File: src/rtl/comp_mult_pkg.sv
`default_nettype none
// ============================================================================
//  Module      : comp_mult_pkg
//  Description : Shared constants for the complex-multiplier datapath:
//                operand-fetch FSM state encoding, operand byte indices
//                and memory words per complex operand.
//  Revision    : 1.0 - initial release
// ============================================================================
package comp_mult_pkg;

    // Operand-fetch FSM state encoding
    localparam logic [2:0] c_S_IDLE  = 3'd0;
    localparam logic [2:0] c_S_FETCH = 3'd1;
    localparam logic [2:0] c_S_LAST  = 3'd2;
    localparam logic [2:0] c_S_VALID = 3'd3;
    localparam logic [2:0] c_S_DONE  = 3'd4;

    // Byte index within one operation; this is also the memory read order.
    // Bit 1 selects operand array 2, bit 0 selects the imaginary (odd) word.
    localparam logic [1:0] c_IDX_X1 = 2'd0;
    localparam logic [1:0] c_IDX_Y1 = 2'd1;
    localparam logic [1:0] c_IDX_X2 = 2'd2;
    localparam logic [1:0] c_IDX_Y2 = 2'd3;

    // Memory words per complex operand (real, imaginary)
    localparam int c_BYTES_PER_OP = 2;

endpackage : comp_mult_pkg
`default_nettype wire

File: src/rtl/comp_mult_op_fetch.sv
`default_nettype none
// ============================================================================
//  Module      : comp_mult_op_fetch
//  Description : Fetches complex operand pairs {x1,x2,y1,y2} from memory
//                through a request/grant arbiter port and hands each
//                packet downstream with a valid/ready handshake.
//  Revision    : 1.0 - initial release
// ============================================================================
module comp_mult_op_fetch
    import comp_mult_pkg::*;
#(
    parameter int DWIDTH = 8,
    parameter int SYS_AW = 16,
    parameter int REG_DW = 16
) (
    input  logic                  clk,
    input  logic                  rst_n,      // asynchronous, active-high
    input  logic                  sw_rst,     // synchronous, active-high
    input  logic                  start,
    input  logic [REG_DW-1:0]     op1_addr,
    input  logic [REG_DW-1:0]     op2_addr,
    input  logic [REG_DW-1:0]     nr_op,
    output logic                  mem_req,
    input  logic                  mem_gnt,
    output logic                  mem_ce,
    output logic                  mem_we,
    output logic [SYS_AW-1:0]     mem_addr,
    input  logic [DWIDTH-1:0]     mem_rd_data,
    output logic                  op_val,
    input  logic                  op_rdy,
    output logic [4*DWIDTH-1:0]   op_data,
    output logic                  busy,
    output logic                  done
);

    logic [2:0]           r_state;
    logic [REG_DW-1:0]    r_op_cnt;
    logic [1:0]           r_byte_idx;
    logic [SYS_AW-1:0]    r_op1_addr;
    logic [SYS_AW-1:0]    r_op2_addr;
    logic [REG_DW-1:0]    r_nr_op;
    logic                 r_rd_issued;
    logic [1:0]           r_rd_idx;
    logic [4*DWIDTH-1:0]  r_op_data;

    logic                 w_fetch;
    logic                 w_last_op;
    logic [SYS_AW-1:0]    w_base;
    logic [SYS_AW-1:0]    w_cnt_sys;
    logic [SYS_AW-1:0]    w_addr;

    assign w_fetch   = (r_state == c_S_FETCH);
    assign w_last_op = (r_op_cnt == (r_nr_op - REG_DW'(1)));

    // Address of the word selected by the byte index; wraps modulo 2^SYS_AW
    assign w_base    = r_byte_idx[1] ? r_op2_addr : r_op1_addr;
    assign w_cnt_sys = SYS_AW'(r_op_cnt);
    assign w_addr    = w_base
                     + (w_cnt_sys * SYS_AW'(c_BYTES_PER_OP))
                     + SYS_AW'(r_byte_idx[0]);

    assign mem_req  = w_fetch;
    assign mem_ce   = w_fetch & mem_gnt;
    assign mem_we   = 1'b0;
    assign mem_addr = w_fetch ? w_addr : '0;

    assign op_val   = (r_state == c_S_VALID);
    assign op_data  = r_op_data;
    assign busy     = (r_state != c_S_IDLE);
    assign done     = (r_state == c_S_DONE);

    // Job FSM with operation counter, byte index and configuration capture
    always_ff @(posedge clk or posedge rst_n) begin
        if (rst_n) begin
            r_state    <= c_S_IDLE;
            r_op_cnt   <= '0;
            r_byte_idx <= c_IDX_X1;
            r_op1_addr <= '0;
            r_op2_addr <= '0;
            r_nr_op    <= '0;
        end else if (sw_rst) begin
            r_state    <= c_S_IDLE;
            r_op_cnt   <= '0;
            r_byte_idx <= c_IDX_X1;
            r_op1_addr <= '0;
            r_op2_addr <= '0;
            r_nr_op    <= '0;
        end else begin
            case (r_state)
                c_S_IDLE: begin
                    if (start) begin
                        r_op1_addr <= op1_addr[SYS_AW-1:0];
                        r_op2_addr <= op2_addr[SYS_AW-1:0];
                        r_nr_op    <= nr_op;
                        r_op_cnt   <= '0;
                        r_byte_idx <= c_IDX_X1;
                        r_state    <= (nr_op != '0) ? c_S_FETCH : c_S_DONE;
                    end
                end
                c_S_FETCH: begin
                    // Index advances only on granted reads; wraps Y2 -> X1
                    if (mem_gnt) begin
                        r_byte_idx <= r_byte_idx + 2'd1;
                        if (r_byte_idx == c_IDX_Y2) begin
                            r_state <= c_S_LAST;
                        end
                    end
                end
                c_S_LAST: begin
                    // y2 lands in op_data on this edge
                    r_state <= c_S_VALID;
                end
                c_S_VALID: begin
                    if (op_rdy) begin
                        if (w_last_op) begin
                            r_state <= c_S_DONE;
                        end else begin
                            r_op_cnt <= r_op_cnt + REG_DW'(1);
                            r_state  <= c_S_FETCH;
                        end
                    end
                end
                c_S_DONE: begin
                    r_state <= c_S_IDLE;
                end
                default: begin
                    r_state <= c_S_IDLE;
                end
            endcase
        end
    end

    // Read data returns one cycle after the granted access; steer it into
    // the packet field named by the index that was issued with it
    always_ff @(posedge clk or posedge rst_n) begin
        if (rst_n) begin
            r_rd_issued <= 1'b0;
            r_rd_idx    <= c_IDX_X1;
            r_op_data   <= '0;
        end else if (sw_rst) begin
            r_rd_issued <= 1'b0;
            r_rd_idx    <= c_IDX_X1;
            r_op_data   <= '0;
        end else begin
            r_rd_issued <= mem_ce;
            r_rd_idx    <= r_byte_idx;
            if (r_rd_issued) begin
                case (r_rd_idx)
                    c_IDX_X1: r_op_data[4*DWIDTH-1:3*DWIDTH] <= mem_rd_data;
                    c_IDX_X2: r_op_data[3*DWIDTH-1:2*DWIDTH] <= mem_rd_data;
                    c_IDX_Y1: r_op_data[2*DWIDTH-1:DWIDTH]   <= mem_rd_data;
                    default:  r_op_data[DWIDTH-1:0]          <= mem_rd_data;
                endcase
            end
        end
    end

endmodule : comp_mult_op_fetch
`default_nettype wire
File: config.mk
export PLATFORM = asap7
export DESIGN_NAME = comp_mult_op_fetch
export DESIGN_NICKNAME = d
export VERILOG_FILES = /design/src/rtl/comp_mult_pkg.sv /design/src/rtl/comp_mult_op_fetch.sv
export SDC_FILE = /design/constraint.sdc
export NUM_CORES = 1
export LEC_CHECK = 0
export ABC_AREA = 1
export ABC_CLOCK_PERIOD_IN_PS = 360
export BUFFER_PORTS_ARGS = -buffer_cell BUFx2_ASAP7_75t_R
export CAP_MARGIN = 20
export CORE_MARGIN = 1.5
export CORE_UTILIZATION = 36
export CORNER = BC
export CTS_BUF_LIST = BUFx2_ASAP7_75t_R
export DETAILED_ROUTE_END_ITERATION = 10
export GPL_TIMING_DRIVEN = 0
export SLEW_MARGIN = 10
export SYNTH_ARGS = -nofsm -noshare
export SYNTH_HDL_FRONTEND = slang
export SYNTH_SLANG_ARGS = --single-unit
File: constraint.sdc
# times in ps, capacitances in fF
create_clock -name clk -period 360 [get_ports clk]
set_clock_uncertainty 5 [all_clocks]
set_input_delay 0 -clock clk [delete_from_list [all_inputs] [get_ports clk]]
set_output_delay 0 -clock clk [all_outputs]
set_load 2 [all_outputs]
==> impl_summary.md, run 1 <==
Run status
The flow ran to the end, and the final reports show no timing, DRC or antenna violations.

Timing
The max-slew violation count is 0. Measured against its own limit, the worst slew margin works out to between 70% and 80%. The hold violation total from the final report is 0.

The transition at the pin with the smallest max-transition slack is between 90 and 100 ps. The worst path setup slack after routing is about 17 ps. Setup violations remaining at the end of the flow were counted as 0. The share of the cycle needed by the critical path after routing is approximately 95%. Timing would allow up to about 2900 MHz. Setup repair after global routing left no endpoint under its margin. For the finished layout, the period the worst path requires is between 300 and 400 ps. The final sum of negative setup slack is 0 ps.

Die
For this configuration, the core starts out at a cell density of roughly 36%. The number of standard-cell rows in the floorplan is 63. The floorplan die area is 408 sq um. The floorplan step set the die height to 20.2 microns. In this run the horizontal extent of the chip is a little over 20 microns. The number of I/O pins is 116.

The core region is slightly below 300 sq um.

Job
The count of max-cap constraint violations is 0.

Synth
Summed over all instances, the cell type with the most area after synthesis is DFFASRHQNx1. The share of the Yosys chip area taken by registers is a little under two fifths. The dominant synthesized flop cell is DFFASRHQNx1. Counting instances in the post-synthesis netlist gives the leading cell types as 154 x INVx1, 104 x DFFASRHQNx1, 85 x AO21x1, 80 x AND3x1, 66 x NOR2x1. The most common cell in the synthesized netlist is INVx1. The top cell type by area accounts for about 37% of the synthesized area. The post-synthesis instance area is ~110 sq um. In this run the mean area of a mapped cell was roughly 0.13 sq um. After synthesis the netlist holds a flip-flop and latch count of 104.

The cell count after synthesis came out at about 840. The unique cell type count in the Yosys netlist is 36. By area the synthesized netlist is led by DFFASRHQNx1 37%, AO21x1 7.0%, AND3x1 6.6%.

The number of synthesis warnings is 1. In the synthesized netlist the async set-or-reset flop fraction comes to 100%.

Critical path
Across all register-to-register paths, the minimum setup slack is roughly 48 ps. The class of the most critical setup path is flop to output pin. In this run the critical register-to-register path is captured at r_op_cnt[13]$_DFFE_PP0P_. The critical path goes through BUFx3, BUFx2, NOR2x1, AO21x1, XOR2x2, NOR2x1, NAND3x1, AOI21x1, INVx1, AND3x1, OA21x2, BUFx2.

On the critical path, the stage with the largest delay is an instance of DFFASRHQNx1. In this run the critical register-to-register path is launched from r_nr_op[2]$_DFFE_PP0P_. The critical path startpoint category is a flop. The required time of the critical path is roughly 360 ps.

In this design, the stage delay of the slowest critical-path cell is ~46 ps. The depth of the most critical reg-to-reg path is 15. The highest net fanout along the worst path is 10. STA classifies the critical path endpoint as an output pin. Data on the critical path arrives at its endpoint at between 300 and 400 ps.

CTS
The tree built by TritonCTS fans out to 104 sinks. The CTS tree is done. Counting along the longest clock path gives a buffer depth of 2. The clock input transition at the sequential cells of the worst setup and hold paths is a little over 40 ps. The clock latency on the worst-skew pair is approximately 57 ps. In this run, CTS created clock tree buffers numbering 9. The H-tree depth reported by CTS is 3.

The cell sitting at the root of the clock tree is a BUFx2.

Final layout
The post-route standard cell area excluding fillers is roughly 150 sq um. The area used by multi-input combinational logic is 56.8 sq um. The ratio of cells with drive above 1 in the final layout is around two fifths.

The sequential cell area is about 39 sq um. The layout overhead on the synthesized area is 38.2%. In the final design database the tool counted between 1000 and 1500 nets. The antenna diode instance count is 0. Counting the fill cells in the layout gives roughly 1700.

Routing
The first detailed-routing pass took 4 iterations. The detailed router finished its first iteration with roughly 160 violations. Dividing the detail-routed via count by the number of cells gives roughly 6. The detailed-route DRC error count is 0.

After detailed routing, the average wire length per cell comes to 1.84 microns. The residual antenna-violating net count after detailed routing is 0. Across all layers, the routed design uses ~9200 vias. The overall routed net length is 2.74 mm.

Global routing
The first global-routing pass estimated 4.21 mm of wire. After global routing the overflow that remains totals 0. Entering global routing, the biggest net connects 55 pins. In the global route stage, overall resource usage came out at 7.94%. The via count of the first global-routing pass is around 8400.

Hold path
The endpoint of the worst hold path is r_state[2]$_DFFE_PP0P_. The cell depth of the worst hold path is 6. The worst hold path begins at nr_op[2]. In this run the worst hold path is classified as primary input to flop.

Placed design
Buffers placed on the I/O ports in this run total approximately 110. At the end of routability-driven placement, the weighted congestion stood at around 0.55. The instance area at placement is around 120 sq um. The half-perimeter wire length after placement is 1.97 mm. Timing analysis after detailed placement gives a worst setup slack of between 60 and 70 ps.

Power
Of the total power, combinational logic draws between 50% and 60%. The worst supply voltage drop on vdd is approximately 3.2 mV. The net switching fraction of the power is a little under half. The clock network burns between 10% and 20% of the power.

The total net switching power is about 0.75 mW. The reported leakage power is a little under 80 nW. The internal power of the cells is about 0.84 mW. The areal power density over the cells is approximately 11000 mW/mm^2.

Sequential cells account for approximately 26% of the total power.
==> kinds of logic (layout without fill, tap and decap cells) <==
kind of cell               Yosys count  in the layout  share of synthesized area, %
AOI/OAI and AO/OA                  198            198                          19.6
other                                2            105                        0.0822
DFF                                104            104                          37.0
adders and majority gates            2              2                         0.315
buffers and inverters              197            622                          9.56
xor gates and xnor gates            35             35                          5.30
and+or+nand+nor                    299            299                          28.1
==> flip-flops by register name, summed over array words and instances, names as in the netlist <==
name and cells:
r_nr_op 16, op_data 32, r_op_cnt 16, r_byte_idx 2, r_rd_issued 1, r_op2_addr 16, r_rd_idx 2, r_op1_addr 16
r_state 3
==> worst max path at each step <==
stage,startpoint,endpoint,cells past startpoint
2_1_floorplan,r_nr_op[2]$_DFFE_PP0P_,r_op_cnt[4]$_DFFE_PP0P_,15
3_3_place_gp,r_nr_op[4]$_DFFE_PP0P_,r_op_cnt[5]$_DFFE_PP0P_,15
3_5_place_dp,r_nr_op[2]$_DFFE_PP0P_,r_op_cnt[13]$_DFFE_PP0P_,15
4_1_cts,r_byte_idx[1]$_DFFE_PP0P_,mem_addr[10],12
5_1_grt,r_byte_idx[1]$_DFFE_PP0P_,mem_addr[15],13
6_report,r_byte_idx[1]$_DFFE_PP0P_,mem_addr[11],12
==> critical path, delay by kind of cell, from the launching register on <==
| family | cells | cell delay [ps] |
|---|---|---|
| XOR/XNOR | 1 | 33 |
| AND/OR/NAND/NOR | 4 | 68 |
| AO/OA/AOI/OAI | 3 | 54 |
| flip-flops | 1 | 46 |
| buffers and inverters | 4 | 77 |
==> stage by stage <==
stage                     hold slack [ps]  instances  utilization [%]  power, mW
after global routing                0.960       1491             50.4       1.65
final                                3.34       1491             50.4       1.58
after floorplan                     -3.87        940                -       1.11
after detailed placement            -4.88       1182             42.3       1.24
after CTS                           -19.6       1438             49.0       1.57
after global placement               10.3       1180             42.1       1.24
==> layout by cell type, fill, tap and decap left out, drive strengths merged <==
cell type	synthesis	routed
OAI22	1	1
AOI21	33	33
OA21	16	16
AOI211	1	1
OR2	2	2
AO22	24	24
FA	1	1
NAND3	29	29
AND2	24	24
AND4	1	1
AOI22	3	3
AND3	80	80
XNOR2	4	4
BUF	40	458
INV	157	161
AO21	85	85
DFFASRHQN	104	104
XOR2	31	31
OR4	7	7
OAI21	33	33
NOR2	68	68
CKINVDC	0	3
OA211	1	1
NOR3	8	8
NAND2	79	79
TIELO	1	1
OR3	1	1
AO32	1	1
TIEHI	1	104
MAJ	1	1
==> what timing repair did <==
| item | CTS | global route |
|---|---|---|
| setup endpoints to repair | 0 | 6 |
| gates resized for setup | 0 | 1 |
| endpoints found under the hold margin | 198 | 28 |
| hold buffers | 240 | 52 |
| setup buffers | 0 | 1 |
==> final cells by class <==
type | instances | area share, %
Timing Repair Buffer | 409 | 20.6
Tie cell | 105 | 3.12
Inverter | 157 | 4.72
Buffer | 40 | 2.23
Sequential cell | 104 | 26.8
Clock buffer | 9 | 0.446
Multi-Input combinational cell | 534 | 38.6
Tap cell | 126 | 2.50
Clock inverter | 7 | 0.971
==> power by group through the flow <==
stage	registers [mW]	clock network [mW]	logic [mW]
finish	0.405	0.238	0.940
global route	0.409	0.254	0.985
CTS	0.405	0.242	0.926
detailed placement	0.414	0	0.829
global placement	0.415	0	0.822
floorplan	0.410	0	0.697
==> metal layers <==
metal  vias up  wire [microns]  track usage, %
M5           2              98            1.78
M1        3616               -               -
M2        4984            1030            18.2
M4         101             255            2.44
M7           -               0               0
M6           0               0               0
M3         472            1350            16.2
(Power assumes the default switching activity.)
==> run 2: changes to the inputs <==
--- a/config.mk
+++ b/config.mk
@@ -9,12 +9,15 @@
 export ABC_CLOCK_PERIOD_IN_PS = 360
 export BUFFER_PORTS_ARGS = -buffer_cell BUFx2_ASAP7_75t_R
 export CAP_MARGIN = 20
+export CELL_PAD_IN_SITES_DETAIL_PLACEMENT = 0
+export CELL_PAD_IN_SITES_GLOBAL_PLACEMENT = 1
 export CORE_MARGIN = 1.5
 export CORE_UTILIZATION = 36
 export CORNER = BC
 export CTS_BUF_LIST = BUFx2_ASAP7_75t_R
 export DETAILED_ROUTE_END_ITERATION = 10
 export GPL_TIMING_DRIVEN = 0
+export PLACE_DENSITY_LB_ADDON = 0.1
 export SLEW_MARGIN = 10
 export SYNTH_ARGS = -nofsm -noshare
 export SYNTH_HDL_FRONTEND = slang
==> impl_summary.md, run 2 (synthesized netlist as in run 1, its figures left out) <==
Routing
The M3 wire length is between 1 and 1.5 mm. The first routing iteration left 150 violations. The residual antenna-violating net count after detailed routing is 0. The wire length on M2 is approximately 1.1 mm. The routed design has between 2 and 3 mm of wire. For this block, the via count after detailed routing is ~9000. The pre-antenna-repair detailed-routing pass consisted of 4 iterations. The length of routed M4 wiring is approximately 180 microns. After detailed routing, the number of remaining DRC violations is 0. In the routed layout, each cell is associated on average with a via count of 6.05. After detailed routing, the average wire length per cell comes to approximately 1.8 microns.

Global routing
The total overflow left after global routing is 0. Global routing used 8.00% of the available tracks across all layers. The via count of the first global-routing pass came to approximately 8500. The pin count of the biggest net entering global routing is 48. The first global-routing pass estimated roughly 4.2 mm of wire.

Die
The total area inside the core boundary comes to 292 sq um. The floorplan step set the die height to ~20 microns. The number of standard-cell rows in the floorplan is 63. The floorplan die area is a little over 400 sq um.

The effective utilization at floorplan is ~36%. The chip width is just over 20 microns. Pin placement for this block handled 116 I/O pins.

CTS
In this run the number of H-tree levels came out at 3. The clock net in this run drives a total of about 100 sinks. The clock root buffer master is BUFx2.

The longest clock path from root to sink contains 2 buffers. TritonCTS built the clock tree. After clock tree synthesis, the clock-pin slew on the worst setup and hold paths is about 45 ps. The total CTS buffers is 9. For the worst-skew pair, the clock arrives at the later sink with an insertion delay of between 50 and 60 ps.

Final layout
Cells with a size suffix above 1 make up approximately two fifths of the layout. Leaving out fill and tap cells, the most frequent cell in the layout is BUFx2. Leaving out fill and tap cells, the most frequent cells in the layout are 446 x BUFx2, 153 x INVx1, 104 x DFFASRHQNx1, 104 x TIEHIx1, 85 x AO21x1. Compared with the post-synthesis result, the final layout area differs by 38.3%. The finished cells cover ~150 sq um.

The register with the most flip-flops in the layout has 32 of them. The area used by multi-input combinational logic is around 57 sq um. The repair_antennas step left the layout with diodes totalling 0. The number of inserted filler cells in the final layout is between 1500 and 2000. After the last flow step, the layout net total stands at between 1000 and 1500.

Cells fill 50.4% of the core in the end. The sequential cells in the finished layout cover a total of 39.4 sq um.

Timing
The transition at the pin with the smallest max-transition slack is between 80 and 90 ps. Counting I/O delays and the setup requirement, the final critical path takes around 340 ps. Setup slack closes at 15.9 ps. The hold violation total from the final report is 0. Of the available clock period, the critical path in the final layout requires between 90% and 100%. Based on the critical path, the design can be clocked at up to about 2900 MHz. Hold is met by between 1 and 1.5 ps. The max-slew violation count is 0. Setup violations remaining at the end of the flow were counted as 0. Setup repair after global routing left no endpoint under its margin.

The final sum of negative setup slack is 0 ps. The relative slew slack is between 70 and 80%.

Power
The net switching fraction of the power is 47.0%. In this run the power spent charging and discharging nets is approximately 0.75 mW. In this run the static leakage power is approximately 79 nW.

The clock network accounts for between 10% and 20% of the total power. The register share of total power is 25.5%. The internal power of the cells is roughly 0.84 mW. Power spread over the standard cell area amounts to 10800 mW/mm^2.

IR analysis of the VDD net gives a maximum drop of 2.75 mV. In this run, the combinational gates consume 59.4% of the power.

Job
The count of max-cap constraint violations is 0.

Placed design
Once detailed placement completed, the half-perimeter wirelength came to ~2.0 mm. Routability-driven placement finished with a final weighted congestion of 0.536. OpenSTA, run right after detailed placement, puts the worst setup slack at about 64 ps. The count of buffers added on input and output ports is around 110.

The instance area at placement is 124 sq um.

Hold path
The tightest min-delay check is of the primary input to flop type.

Critical path
For the worst setup path, the data required time is about 360 ps. The critical path is of the flop to output pin type. STA classifies the critical path endpoint as an output pin. Data arrives at the worst endpoint at roughly 340 ps.

Along the worst path, the maximum fanout reaches 10. The critical path startpoint category is a flop.

Run status
The flow ran to the end, and the final reports show no timing, DRC or antenna violations.
==> run 2: changes by cell type in the layout (fill, tap and decap cells not counted) <==
cell	change
CKINVDCx6p67	+1
BUFx2	-2
BUFx3	+1
INVx2	+1
INVx5	-2
==> run 2: layout make-up <==
type                            instances  area share [%]
Buffer                                 40            2.23
Clock buffer                            9           0.446
Clock inverter                          7            1.11
Inverter                              157            4.71
Multi-Input combinational cell        534            38.6
Sequential cell                       104            26.8
Tap cell                              126            2.50
Tie cell                              105            3.12
Timing Repair Buffer                  408            20.6
==> run 2: critical path, stage by stage (launching register included) <==
cell and delay [ps]:
DFFASRHQNx1 46, BUFx3 20, BUFx2 28, NOR2x1 13, AO21x1 25, XOR2x2 34, NOR2x1 17, NAND3x1 19
AOI21x1 15, INVx1 14, AND3x1 19, OA21x2 16, BUFx2 15
==> run 2: path summary, 6_finish.rpt <==
path | from | to | slack (ps) | depth (start not counted)
max | r_byte_idx[1]$_DFFE_PP0P_ | mem_addr[11] | 16 | 12
min | nr_op[4] | r_state[2]$_DFFE_PP0P_ | 1 | 6
max reg2reg | r_nr_op[2]$_DFFE_PP0P_ | r_op_cnt[13]$_DFFE_PP0P_ | 49 | 15
min reg2reg | r_byte_idx[0]$_DFFE_PP0P_ | r_rd_idx[0]$_DFF_PP0_ | 38 | 1
max in group asynchronous | rst_n | op_data[11]$_DFFE_PP0P_ | 264 | 9
min in group asynchronous | rst_n | r_op2_addr[6]$_DFFE_PP0P_ | 13 | 8
==> run 2: what timing repair did <==
action	CTS	global route
hold buffers	241	49
setup buffers	0	2
gates resized for setup	0	1
endpoints found under the hold margin	193	25
endpoints found under the setup margin	0	6
==> run 2: power by group through the flow <==
stage / registers, mW / clock network, mW / logic (mW)
after floorplan: 0.410 / 0 / 0.697
after global placement: 0.416 / 0 / 0.829
after detailed placement: 0.414 / 0 / 0.833
after CTS: 0.405 / 0.242 / 0.930
after global routing: 0.409 / 0.254 / 0.990
final: 0.405 / 0.239 / 0.942
==> run 2: metrics by stage <==
step	cells	power, mW
floorplan	940	1.11
detailed placement	1182	1.25
CTS	1439	1.58
global placement	1180	1.25
finish	1490	1.59
global route	1490	1.65
==> run 2: routing by layer <==
layer  global-route usage [%]  up-vias  share of wire [%]
M7                          0        -                  0
M6                          0        0                  0
M5                       1.98        0                3.6
M4                       1.86       84                6.5
M3                       16.8      351                 50
M2                       18.2     4965                 40
M1                          -     3613                  -
==> run 3: changes to the inputs <==
--- a/config.mk
+++ b/config.mk
@@ -12,7 +12,7 @@
 export CELL_PAD_IN_SITES_DETAIL_PLACEMENT = 0
 export CELL_PAD_IN_SITES_GLOBAL_PLACEMENT = 1
 export CORE_MARGIN = 1.5
-export CORE_UTILIZATION = 36
+export CORE_UTILIZATION = 47
 export CORNER = BC
 export CTS_BUF_LIST = BUFx2_ASAP7_75t_R
 export DETAILED_ROUTE_END_ITERATION = 10
==> impl_summary.md, run 3 (synthesized netlist as in run 1, its figures left out) <==
Critical path
The slowest cell on the critical path is DFFASRHQNx1. The slack of the worst reg-to-reg path is about 50 ps. STA classifies the critical path endpoint as an output pin. The peak per-stage delay on the critical path is 45 ps.

Data on the critical path is required at its endpoint by between 300 and 400 ps. The class of the most critical setup path is flop to output pin. Data arrives at the worst endpoint at about 340 ps. The worst setup path is launched from a flop. The number of buffers and inverters on the critical path is 4. The critical register-to-register path startpoint is r_nr_op[2]$_DFFE_PP0P_.

The cell family contributing the most delay on the critical path is buffers and inverters. The capture point of the worst reg-to-reg path is r_op_cnt[13]$_DFFE_PP0P_. For the worst flop-to-flop path, the logic depth is 15. In this run the worst path has a maximum fanout of 10. The critical path goes through BUFx3, BUFx2, NOR2x1, AO21x1, XOR2x2, NOR2x1, NAND3x1, AOI21x1, INVx1, AND3x1, OA21x2, BUFx2.

Global routing
The pin count of the biggest net entering global routing is 54. The first global-routing pass estimated roughly 4.1 mm of wire. The via count of the first global-routing pass is between 8000 and 9000. The total global routing track utilization is under 10%.

After global routing the overflow that remains totals 0.

Job
The tool flagged a number of max-cap violations equal to 0.

Placed design
At the placement stage, the worst setup path has a slack of 64.0 ps. The routability congestion estimate from global placement is 0.559. Port buffering added 114 buffers. The half-perimeter wire length after placement is 1.86 mm.

CTS
The total CTS buffers is 9. Counting every sink on the clock net gives around 100. The number of buffers between clock root and the deepest sink is 2.

In this run the clock root is driven by a BUFx2. The clock input transition at the sequential cells of the worst setup and hold paths is roughly 45 ps. The clock latency on the worst-skew pair is approximately 56 ps. TritonCTS built the clock tree.

The H-tree was split into 3 levels.

Die
For this design the top-level I/O count stands at between 100 and 150. The floorplan step set the die width to approximately 18 microns. The floorplan die height is roughly 18 microns. The initial utilization of the core area, before any placement, comes to a little under half.

After floorplanning, the core was sized to cover ~220 sq um. The number of standard-cell rows in the floorplan is 55. The floorplan step defined a die boundary enclosing 326 sq um.

Routing
The initial DRC count is 105. The detailed-route DRC error count is 0. For this block, the routed nets add up to ~2.7 mm of wire. The post-detailed-route via-to-cell ratio is roughly 6.2. The residual antenna-violating net count after detailed routing is 0.

The routed length per instance is 1.80 microns. The routed layout has between 9000 and 10000 vias. The first TritonRoute pass finished after 4 iterations.

Final layout
In the final layout, flip-flops and latches occupy just under 40 sq um. Fill cells in the final layout number 1282. In the layout the commonest cells are 450 x BUFx2, 153 x INVx1, 104 x DFFASRHQNx1, 104 x TIEHIx1, 85 x AO21x1. Leaving out fill and tap cells, the most frequent cell in the layout is BUFx2. The count of nets after finishing is between 1000 and 1500.

The register with the most flip-flops in the layout has 32 of them. The area used by multi-input combinational logic is ~57 sq um. The ratio of cells with drive above 1 in the final layout is between 40% and 50%. The number of antenna diodes in the final layout is 0. Relative to the synthesized area, the layout overhead comes to 37.4%.

Timing
The clock period minus final worst setup slack is 344 ps. The worst path meets setup with between 15 and 20 ps of slack. The final sum of negative setup slack is 0 ps. The transition at the pin with the smallest max-transition slack is 173 ps. The setup-violating endpoint count in the final report is 0. Setup repair after global routing left no endpoint under its margin. The max-slew violation count is 0.

In this run the tightest slew margin relative to its limit is a little under half. The hold violation total from the final report is 0. The highest attainable clock frequency is 2900 MHz. Of the available clock period, the critical path in the final layout requires between 90% and 100%.

Hold path
The worst min-delay path startpoint is nr_op[1]. The worst hold path passes through 7 cells. The endpoint of the worst hold path is r_nr_op[1]$_DFFE_PP0P_.

The worst hold path belongs to the class primary input to flop.

Power
The reported leakage power is just under 80 nW. For this design the ratio of total power to cell area is between 10000 and 15000 mW/mm^2. The post-layout total power is ~1.6 mW. The worst supply voltage drop on vdd is 3.77 mV.

Run status
The run finished with clean final reports.
run 3: changes by cell type in the layout (fill, tap and decap cells not counted):
cell / before / now
BUFx2: 446 / 450
BUFx3: 4 / 2
INVx5: 2 / 3
BUFx16f: 2 / 1
CKINVDCx6p67: 3 / 1
CKINVDCx5p33: 0 / 1
run 3: repair_timing:
action                                 CTS  global route
setup endpoints to repair                0             5
endpoints found under the hold margin  141            27
hold buffers                           240            54
setup buffers                            0             0
resized for setup                        0             1
run 3: per-stage QoR:
step / std cells / area [sq um] / util (%) / hold slack, ps
2_1_floorplan: 940 / 111 / - / -3.87
3_3_place_gp: 1164 / 123 / 55.0 / 10.2
3_5_place_dp: 1165 / 123 / 55.1 / 10.4
4_1_cts: 1421 / 142 / 63.9 / -18.9
5_1_grt: 1475 / 146 / 65.6 / 0.366
6_report: 1475 / 146 / 65.6 / 4.02
run 3: area by class of cell:
class                      instances  area share (%)
tie                              105            3.14
inverter                         157            4.74
multi-input combinational        534            38.8
clock buffer                       9           0.448
buffer                            40            2.24
clock inverter                     7           0.927
timing repair buffer             409            20.5
sequential                       104            26.9
tap                              110            2.19
run 3: routing by layer:
layer  vias to the layer above  routed length, microns  GRT usage (%)
M1                        3615                       -              -
M2                        4910                     959           21.6
M3                         475                    1350           20.1
M4                          81                     253           2.88
M5                           0                      92           2.26
M6                           0                       0              0
M7                           -                       0              0
run 3: worst reg2reg max path: stages (launching register included):
cell and delay (ps):
DFFASRHQNx1 62, NAND2x1 23, NOR2x2 17, NAND2x2 17, NOR2x1 13, XOR2x2 25
NOR2x1 8, NAND2x1 13, INVx1 9, NAND2x1 11, NOR2x1 11, AOI21x1 11
BUFx4f 21, BUFx6f 22, NAND3x1 14, NAND2x2 9
run 3: worst max path at each step:
stage,cells after the start,slack (ps),to,start
2_1_floorplan,15,83,r_op_cnt[4]$_DFFE_PP0P_,r_nr_op[2]$_DFFE_PP0P_
3_3_place_gp,15,66,r_op_cnt[13]$_DFFE_PP0P_,r_nr_op[2]$_DFFE_PP0P_
3_5_place_dp,15,64,r_op_cnt[13]$_DFFE_PP0P_,r_nr_op[2]$_DFFE_PP0P_
4_1_cts,12,6,mem_addr[10],r_byte_idx[1]$_DFFE_PP0P_
5_1_grt,12,0.3,mem_addr[11],r_byte_idx[1]$_DFFE_PP0P_
6_report,12,16,mem_addr[11],r_byte_idx[1]$_DFFE_PP0P_
run 3: power by group:
part / switching (mW) / total, mW / internal (mW) / leakage (nW)
clock network: 0.175 / 0.231 / 0.0556 / 1.02
logic: 0.521 / 0.935 / 0.414 / 67.2
registers: 0.0419 / 0.405 / 0.363 / 10.8
total: 0.738 / 1.57 / 0.833 / 79.0
